$ cat src/rtl/aes_ctrl_pkg.sv
// Shared types for the AES-128 round controller: FSM state encoding and the
// Moore strobe bundle decoded from state.
package aes_ctrl_pkg;

  localparam int AES128_NR  = 10;
  localparam int AES_RCON_W = 4;

  typedef enum logic [1:0] {
    IDLE  = 2'd0,
    ROUND = 2'd1,
    FINAL = 2'd2,
    HOLD  = 2'd3
  } state_e;

  typedef struct packed {
    logic round_en;
    logic final_rnd;
    logic key_step;
    logic out_reg_en;
    logic out_valid;
    logic busy;
  } strb_t;

  function automatic strb_t strb_decode(input state_e s);
    strb_t d;
    d            = '0;
    d.round_en   = (s == ROUND) || (s == FINAL);
    d.key_step   = (s == ROUND) || (s == FINAL);
    d.final_rnd  = (s == FINAL);
    d.out_reg_en = (s == FINAL);
    d.out_valid  = (s == HOLD);
    d.busy       = (s != IDLE);
    return d;
  endfunction

endpackage

$ cat src/rtl/aes_ctrl_cnt.sv
// Round counter: synchronous clear, load-to-1 on block accept, increment per
// round, and terminal-count flag when the last full round is in progress.
module aes_ctrl_cnt
  import aes_ctrl_pkg::*;
#(
  parameter int NR = AES128_NR,
  parameter int CW = AES_RCON_W
) (
  input  logic          clk,
  input  logic          rst_n,
  input  logic          clr,
  input  logic          load,
  input  logic          inc,
  output logic [CW-1:0] cnt,
  output logic [CW-1:0] cnt_nxt,
  output logic          tc
);

  always_comb begin
    cnt_nxt = cnt;
    if (clr)       cnt_nxt = '0;
    else if (load) cnt_nxt = CW'(1);
    else if (inc)  cnt_nxt = cnt + CW'(1);
  end

  always_ff @(posedge clk or negedge rst_n) begin
    if (!rst_n) cnt <= '0;
    else        cnt <= cnt_nxt;
  end

  assign tc = (cnt == CW'(NR - 1));

endmodule

$ cat src/rtl/aes_round_ctrl.sv
// Iterative AES round sequencer: accepts a block, walks NR rounds, then holds
// the result until the consumer takes it, overlapping the next accept.
module aes_round_ctrl
  import aes_ctrl_pkg::*;
#(
  parameter int NR  = AES128_NR,
  parameter int CW  = AES_RCON_W,
  parameter int BCW = 16
) (
  input  logic           clk,
  input  logic           rst,
  input  logic           clr,
  input  logic           in_valid,
  output logic           in_ready,
  output logic           out_valid,
  input  logic           out_ready,
  output logic           dp_load,
  output logic           dp_round_en,
  output logic           dp_final,
  output logic           key_load,
  output logic           key_step,
  output logic [CW-1:0]  rcon_idx,
  output logic           out_reg_en,
  output logic           busy,
  output logic [BCW-1:0] blk_cnt
);

  if (NR < 2 || NR > 15 || (2 ** CW) <= NR) begin : g_bad_param
    $error("aes_round_ctrl: NR must be 2..15 and fit in CW bits");
  end

  state_e        state, nxt;
  strb_t         strb;
  logic          accept;
  logic [CW-1:0] cnt, cnt_nxt;
  logic          tc;

  // in_ready is held low while reset is asserted so nothing is accepted then.
  assign in_ready = rst & ~clr & ((state == IDLE) | ((state == HOLD) & out_ready));
  assign accept   = in_valid & in_ready;
  assign dp_load  = accept;
  assign key_load = accept;

  always_comb begin
    nxt = state;
    unique case (state)
      IDLE:    if (accept) nxt = ROUND;
      ROUND:   if (tc)     nxt = FINAL;
      FINAL:               nxt = HOLD;
      HOLD:    if (out_ready) nxt = accept ? ROUND : IDLE;
      default:             nxt = IDLE;
    endcase
    if (clr) nxt = IDLE;
  end

  aes_ctrl_cnt #(.NR(NR), .CW(CW)) u_cnt (
    .clk     (clk),
    .rst_n   (rst),
    .clr     (clr),
    .load    (accept),
    .inc     (state == ROUND),
    .cnt     (cnt),
    .cnt_nxt (cnt_nxt),
    .tc      (tc)
  );

  // Strobes are registered from the next state so they stay pure Moore outputs.
  always_ff @(posedge clk or negedge rst) begin
    if (!rst) begin
      state    <= IDLE;
      strb     <= '0;
      rcon_idx <= '0;
      blk_cnt  <= '0;
    end else begin
      state <= nxt;
      strb  <= strb_decode(nxt);
      if (nxt == FINAL)      rcon_idx <= CW'(NR - 1);
      else if (nxt == ROUND) rcon_idx <= cnt_nxt - CW'(1);
      else                   rcon_idx <= '0;
      if (state == FINAL && !clr) blk_cnt <= blk_cnt + BCW'(1);
    end
  end

  assign dp_round_en = strb.round_en;
  assign dp_final    = strb.final_rnd;
  assign key_step    = strb.key_step;
  assign out_reg_en  = strb.out_reg_en;
  assign out_valid   = strb.out_valid;
  assign busy        = strb.busy;

  a_load_vs_round: assert property (@(posedge clk) disable iff (!rst)
    !(dp_load && dp_round_en));
  a_no_step_idle: assert property (@(posedge clk) disable iff (!rst)
    ((state == IDLE) || (state == HOLD)) |-> !key_step);

endmodule

$ cat config.mk
export PLATFORM = ihp-sg13g2
export DESIGN_NAME = aes_round_ctrl
export DESIGN_NICKNAME = d
export VERILOG_FILES = /design/src/rtl/aes_ctrl_pkg.sv /design/src/rtl/aes_ctrl_cnt.sv /design/src/rtl/aes_round_ctrl.sv
export SDC_FILE = /design/constraint.sdc
export NUM_CORES = 1
export LEC_CHECK = 0
export ABC_AREA = 1
export BUFFER_PORTS_ARGS = -buffer_cell sg13g2_buf_2
export CAP_MARGIN = 20
export CORE_UTILIZATION = 43
export DETAILED_ROUTE_END_ITERATION = 8
export GPL_TIMING_DRIVEN = 0
export PLACE_DENSITY_LB_ADDON = 0.2
export REMOVE_ABC_BUFFERS = 1
export SLEW_MARGIN = 20
export SYNTH_ARGS = -nofsm -noshare
export SYNTH_HDL_FRONTEND = slang
export SYNTH_HIERARCHICAL = 1
export SYNTH_SLANG_ARGS = --single-unit
$ cat constraint.sdc
create_clock -name clk -period 2.9 [get_ports clk]
set_input_delay 0.87 -clock clk [delete_from_list [all_inputs] [get_ports clk]]
set_output_delay 0.87 -clock clk [all_outputs]
set_load 0.02 [all_outputs]
Yosys cells after proc, flatten, opt, wreduce, memory -nomap -nowiden
Index checks and enable logic that the tools add are counted.
{"block": "op_classes", "add_sub_neg": 3, "reduce_logical": 5, "n_mux": 11, "bitwise_logic": 6, "n_eq_ne": 7}
{"cell": "two-way mux 4 bit", "n": 5}
{"cell": "adder 16 x 1 -> 16 bit, second input constant", "n": 1}
{"cell": "equality test 2 bit, second input constant", "n": 4}
{"cell": "two-way mux 2 bit", "n": 4}
{"cell": "one-hot mux 2 bit (4 select lines)", "n": 1}
{"cell": "adder 4 x 1 -> 4 bit, second input constant", "n": 1}
{"cell": "bitwise AND 1 bit", "n": 4}
{"cell": "equality test 2 x 1 -> 1 bit, second input constant", "n": 2}
{"cell": "equality test 4 bit, second input constant", "n": 1}
{"cell": "subtractor 4 x 1 -> 4 bit, second input constant", "n": 1}
{"cell": "zero test 2 bit", "n": 1}
{"cell": "nonzero test 2 bit", "n": 1}
{"cell": "logical AND 1 bit", "n": 1}
{"cell": "zero test 1 bit", "n": 1}
{"cell": "logical OR 1 bit", "n": 1}
{"cell": "two-way mux 1 bit", "n": 1}
{"cell": "inverter 1 bit", "n": 1}
{"cell": "bitwise OR 1 bit", "n": 1}
{"block": "totals", "output_inout_bits": 29, "elab_cells": 40, "in_bits": 5, "regBits": 30}

Depth between registers and ports, before layout
Gate-level depths: netlist of run 1.
{"block": "depth", "word_depth": 12, "ltp_mapped": 11, "ltp_nobuf": 11}

Hierarchy
The synthesis of run 1 kept the hierarchy.
{"module": "aes_round_ctrl", "area_per_inst_um2": 2122.8, "seq_area_each_um2": 1273.7, "instances": 1, "cells_per_inst": 119}
{"module": "aes_ctrl_cnt", "area_per_inst_um2": 364.7, "seq_area_each_um2": 196.0, "instances": 1, "cells_per_inst": 21}

Worst setup path before layout of run 1
Ideal clock, no wire load.
{"block": "synth_path", "path_kind": "input -> output", "startpoint": "in out_ready", "endpoint": "out key_load", "n_path_buf": 1, "t_required_ns": 2.030, "path_slack_ns": 0.275, "arrival_ns": 1.755, "stages": 4, "path_cell_list": "nor2b_1 -> nor2b_1 -> nor4_1 -> buf_1"}
{"block": "synth_via", "elab_chain_len": 4}
{"item": "from (decl)", "line": "aes_round_ctrl.sv:16", "rtl": "input logic out_ready,"}
{"item": "bitwise AND 1 bit", "line": "aes_round_ctrl.sv:39", "rtl": "assign in_ready = rst & ~clr & ((state == IDLE) | ((state == HOLD) & out_ready));"}
{"item": "bitwise OR 1 bit", "line": "aes_round_ctrl.sv:39"}
{"item": "bitwise AND 1 bit", "line": "aes_round_ctrl.sv:39"}
{"item": "bitwise AND 1 bit", "line": "aes_round_ctrl.sv:40", "rtl": "assign accept = in_valid & in_ready;"}
{"item": "to (decl)", "line": "aes_round_ctrl.sv:20", "rtl": "output logic key_load,"}
Every way passes these cells.

Worst setup path after layout of run 1
{"block": "layout_path", "startpoint": "in rst", "endpoint": "out dp_load"}
{"block": "layout_via", "elab_chain_len": 3}
{"item": "from (decl)", "line": "aes_round_ctrl.sv:11", "rtl": "input logic rst,"}
{"item": "bitwise AND 1 bit (2 in a row)", "line": "aes_round_ctrl.sv:39"}
{"item": "bitwise AND 1 bit", "line": "aes_round_ctrl.sv:40"}
{"item": "to (decl)", "line": "aes_round_ctrl.sv:17", "rtl": "output logic dp_load,"}
Every way passes these cells.

==> results of run 1 <==
-- synthesized netlist by cell type --
cell type and n:
inv_1 17, nand3_1 7, or2_1 1, nand2b_2 1
nand2_2 5, nor3_1 5, xnor2_1 10, nor3_2 1
dfrbpq_1 30, nand4_1 2, xor2_1 5, nor4_1 2
a21oi_1 7, nor2_2 2, nand2_1 18, nor2b_1 7
buf_1 3, nor2b_2 4, o21ai_1 6, nor2_1 6
inv_4 1
-- state kept, by name (all words and copies together) (netlist names) --
register and count:
blk_cnt 16, busy 1, key_step 1, out_reg_en 1, out_valid 1, rcon_idx 4
state 2, u_cnt/cnt 4
-- worst max-delay path: cells and delay by family --
family                 cells  cell delay (ps)
AND/OR/NAND/NOR            1              290
buffers and inverters      5              640
-- worst paths after layout --
path	endpoint	slack [ps]	startpoint
worst max register to register	blk_cnt[12]	1380	state[1]
max in group asynchronous	rcon_idx[0]	1430	rst
min in group asynchronous	blk_cnt[9]	1060	rst
worst min register to register	blk_cnt[8]	290	blk_cnt[8]
worst max-delay path	dp_load	230	rst
worst min-delay path	blk_cnt[8]	290	blk_cnt[8]
-- report_power, final --
group / total, mW / switching, mW / internal, mW
combinational: 0.0347 / 0.0222 / 0.0125
clock: 0.210 / 0.0948 / 0.115
sequential: 0.567 / 0.00321 / 0.564
-- metal layers --
metal | part of all wire (%) | wire length [um] | track usage [%]
Metal2 | 56 | 2280 | 14.0
Metal4 | 0.49 | 20 | 0
Metal3 | 44 | 1790 | 7.45
Metal5 | 0 | 0 | 0
-- layout make-up --
type | instances | area [um^2]
inverter | 18 | 103
fill | 307 | 2450
clock buffer | 9 | 131
clock inverter | 2 | 10.9
timing repair buffer | 39 | 343
multi-input combinational | 89 | 904
sequential | 30 | 1470
-- what timing repair did --
item                                    in CTS  in global routing
gates resized for setup                      1                  0
endpoints found under the setup margin       2                  0
endpoints found under the hold margin        0                  0
-- logic make-up (layout without fill, tap and decap cells) --
group	after synthesis	in the layout	synth area share [%]
buffers and inverters	21	68	5.03
flip-flops	30	30	59.1
AND/OR/NAND/NOR	61	61	22.4
XOR/XNOR	15	15	8.75
AO/OA/AOI/OAI	13	13	4.74
==> impl_metrics.env, run 1 <==
export IMPL_hold_class="reg2reg"
export IMPL_cp_end_kind="output pin"
export IMPL_finalSetupViolations=0
export IMPL_rsz0062_at_grt="false"
export IMPL_ys_warn_count=4
export IMPL_fin_crit_ps=2670
export IMPL_drv_slew=0
export IMPL_timing_hold_ws_ps=293
export IMPL_dr_pass1_iters=4
export IMPL_cts_hold_buf=0
export IMPL_cts_buffers=9
export IMPL_area_growth_pct=19.0
export IMPL_worst_ep_arrival_time_ps=1800
export IMPL_cp_cell_sequence="buf_2, buf_1, buf_1, inv_1, nor4_2, buf_2"
export IMPL_path_class="in2out"
export IMPL_skew_ps=4.26
export IMPL_drc_errors=0
export IMPL_startpoint_type="primary input"
export IMPL_ios=34
export IMPL_outcome="complete, no violations"
export IMPL_rows=19
export IMPL_setup_tns_final_ps=0
export IMPL_drv_fanout=0
export IMPL_start_util_pct=46.0
export IMPL_place_congestion=0.486
export IMPL_fin_area_mm2=0.00296
export IMPL_ys_seq_area_share_pct=59.1
export IMPL_synth_seq_cells=30
export IMPL_taps=0
export IMPL_placed_cells=176
export IMPL_vias=989
export IMPL_p_leak_nw=166
export IMPL_slowest_stage="nor4_2"
export IMPL_fin_util_pct=54.7
export IMPL_dieWidth_um=111
export IMPL_maxSlewHeadroom_pct=88.2
export IMPL_core_mm2=0.00541
export IMPL_drive_gt1_share_pct=30.5
export IMPL_die_y_um=111
export IMPL_nets=192
export IMPL_wire_per_inst_um=21.9
export IMPL_hold_depth=1
export IMPL_finalCritPeriodShare_pct=92.2
export IMPL_final_common_cell="buf_2"
export IMPL_grt_total_usage_pct=5.15
export IMPL_clk_pin_slew_worst_paths_ps=40
export IMPL_gr_total_overflow=0
export IMPL_finalHoldViolCount=0
export IMPL_dpl_instance_area_mm2=0.00281
export IMPL_cp_max_fo=8
export IMPL_avgViaCountPerCell=5.29
export IMPL_h_tree_depth=3
export IMPL_tightestPinTransition_ps=295
export IMPL_power_density_mw_per_mm2=274
export IMPL_n_antenna_cell=0
export IMPL_max_stage_delay_ps=290
export IMPL_ys_types=21
export IMPL_yosys_area_top_type="dfrbpq_1"
export IMPL_antenna_found_initial=0
export IMPL_hpwl_mm=3.19
export IMPL_irDropWorstVdd_mv=1.16
export IMPL_cts_path_max_buffers=2
export IMPL_max_cap_violations=0
export IMPL_ant_nets=0
export IMPL_cp_required_ps=2030
export IMPL_layout_common_cells="33 x buf_2, 30 x dfrbpq_1, 19 x inv_1, 18 x nand2_1, 10 x xnor2_1"
export IMPL_cts_tree="built"
export IMPL_synth_top_area_share_pct=59.1
export IMPL_postSynthCellCount=140
export IMPL_postCtsSetupBuffers=0
export IMPL_synth_avg_cell_area_um2=17.8
export IMPL_fin_ws_ps=227
export IMPL_rr_worst_depth=11
export IMPL_layout_cells_non_filler=187
export IMPL_first_global_vias=1057
export IMPL_cts_sinks=30
export IMPL_fmax_mhz=374
export IMPL_grt_max_degree=9
export IMPL_grt_pass1_wl_mm=6.72
export IMPL_die_area_mm2=0.0123
export IMPL_root_buffer="buf_4"
export IMPL_place_ws_ps=-22.8
export IMPL_clk_latency_ps=220
export IMPL_syn_cell_area_mm2=0.00249
export IMPL_wl_mm=4.09
export IMPL_drt_initial_drc_count=48
export IMPL_io_buffers=33
export IMPL_power_uw=812
export IMPL_synth_area_leaders="dfrbpq_1 59%, xnor2_1 5.8%, nand2_1 5.3%"
No activity file was read; power rests on OpenSTA's default activity.
==> run 2: changes to the inputs <==
- SKIP_LAST_GASP: default -> 1
- clock period: 2.9 -> 3.12 ns (I/O delays scaled with it)
==> run 2 against run 1 <==
Effect of this change: first-iteration DRC count increased by 2.1%; sequential share of layout area did not move; wire length stayed put; clock-buffer cell count unchanged; hold slack gained 0.76 ps; largest cell class unchanged.
==> impl_metrics.env, run 2 (synthesis results as in run 1) <==
export IMPL_cts_tree="built"
export IMPL_fin_crit_ps=2810
export IMPL_hpwl_mm=3.19
export IMPL_slowest_stage="nor4_2"
export IMPL_cp_cell_sequence="buf_2, buf_1, buf_1, inv_1, nor4_2, buf_2"
export IMPL_r2r_end="blk_cnt[12]"
export IMPL_outcome="complete, no violations"
export IMPL_clk_pin_slew_worst_paths_ps=40
export IMPL_gr_total_overflow=0
export IMPL_grt_util_metal2_pct=13.9
export IMPL_die_y_um=111
export IMPL_worstHoldStart="blk_cnt[8]"
export IMPL_drive_gt1_share_pct=30.5
export IMPL_layout_common_cells="33 x buf_2, 30 x dfrbpq_1, 19 x inv_1, 18 x nand2_1, 10 x xnor2_1"
export IMPL_irDropWorstVdd_mv=1.08
export IMPL_cp_required_ps=2180
export IMPL_cp_end_kind="output pin"
export IMPL_nets=192
export IMPL_setup_tns_final_ps=0
export IMPL_tightestPinTransition_ps=294
export IMPL_ios=34
export IMPL_finalCritPeriodShare_pct=89.9
export IMPL_grt_max_degree=9
export IMPL_wire_per_inst_um=21.9
export IMPL_taps=0
export IMPL_drv_fanout=0
export IMPL_p_leak_nw=166
export IMPL_busiest_layer="Metal2"
export IMPL_core_mm2=0.00541
export IMPL_cp_max_fo=8
export IMPL_r2r_start="state[1]"
export IMPL_die_area_mm2=0.0123
export IMPL_regMostFlops="blk_cnt"
export IMPL_critPathBufInv=5
export IMPL_startpoint_type="primary input"
export IMPL_cts_sinks=30
export IMPL_h_tree_depth=3
export IMPL_n_antenna_cell=0
export IMPL_maxSlewHeadroom_pct=88.3
export IMPL_hold_path_end="blk_cnt[8]"
export IMPL_drv_slew=0
export IMPL_power_density_mw_per_mm2=255
export IMPL_hold_depth=1
export IMPL_skew_ps=4.26
export IMPL_path_class="in2out"
export IMPL_drt_initial_drc_count=49
export IMPL_max_cap_violations=0
export IMPL_rr_worst_depth=11
export IMPL_r2r_setup_slack_ps=1600
export IMPL_hold_class="reg2reg"
export IMPL_largest_reg_flops=16
export IMPL_grt_pass1_wl_mm=6.69
export IMPL_ant_nets=0
export IMPL_first_global_vias=1058
export IMPL_max_stage_delay_ps=290
export IMPL_finalSetupViolations=0
export IMPL_dr_pass1_iters=4
export IMPL_final_common_cell="buf_2"
export IMPL_root_buffer="buf_4"
export IMPL_fmax_mhz=357
export IMPL_avgViaCountPerCell=5.29
export IMPL_top_regs="blk_cnt (16), rcon_idx (4), u_cnt/cnt (4)"
export IMPL_io_buffers=33
export IMPL_timing_hold_ws_ps=293
export IMPL_area_growth_pct=19.0
export IMPL_cts_path_max_buffers=2
export IMPL_finalHoldViolCount=0
export IMPL_vias=990
export IMPL_power_uw=755
export IMPL_drc_errors=0
export IMPL_place_ws_ps=65.2
export IMPL_grt_total_usage_pct=5.12
export IMPL_dieWidth_um=111
export IMPL_fin_ws_ps=315
export IMPL_start_util_pct=46.0
export IMPL_rsz0062_at_grt="false"
export IMPL_cp_top_family="buffers and inverters"
export IMPL_wl_mm=4.09
export IMPL_cts_buffers=9
export IMPL_rows=19
export IMPL_worst_ep_arrival_time_ps=1870
export IMPL_antenna_found_initial=0
export IMPL_use_metal3_pct=7.39
export IMPL_clk_latency_ps=220
export IMPL_place_congestion=0.486
export IMPL_metal4_usage_pct=0
## run 2: cell counts in the layout (fill, tap and decap cells not counted)
Identical to the previous run, type by type.
## run 2: worst register-to-register path, stage delays in order (launching register included)
cell and delay, ps:
dfrbpq_1 250, inv_4 50, nor3_2 240, nand2_2 120, nor2b_2 90, nand2_2 70, nor2b_2 80, nand2_2 70
nor2_2 90, nand3_1 160, nor2_2 80, xnor2_1 90
## run 2: what timing repair did
action                                  CTS  global route
endpoints found under the setup margin    0             2
setup buffers                             0             0
gates resized for setup                   0             1
hold buffers                              0             0
## run 2: worst max-delay path by stage
stage,start,cells past startpoint,to
floorplan,out_ready,3,dp_load
global placement,rst,4,dp_load
detailed placement,rst,6,dp_load
CTS,rst,6,dp_load
global route,rst,6,dp_load
finish,rst,6,dp_load
## run 2: where the power goes
part | switching (mW) | total [mW] | internal [mW]
Combinational | 0.0206 | 0.0323 | 0.0116
Clock | 0.0881 | 0.195 | 0.107
Sequential | 0.00298 | 0.527 | 0.524
## run 2: cell type report
class / instances / area, um^2
Sequential cell: 30 / 1470
Fill cell: 307 / 2450
Inverter: 18 / 103
Clock buffer: 9 / 131
Multi-Input combinational cell: 89 / 904
Clock inverter: 2 / 10.9
Timing Repair Buffer: 39 / 343
## run 2: per-layer routing
metal,vias up,share of wire (%),wire length (um)
Metal5,-,0,0
Metal4,0,0.49,20
Metal3,8,44,1790
Metal2,419,56,2280
Metal1,563,-,-
## run 2: metrics by stage
step                      area, um^2  utilization, %  instances
after floorplan                 2470               -        137
after global placement          2770            51.1        170
after detailed placement        2810            51.9        176
after CTS                       2950            54.5        187
after global routing            2960            54.7        187
final                           2960            54.7        187
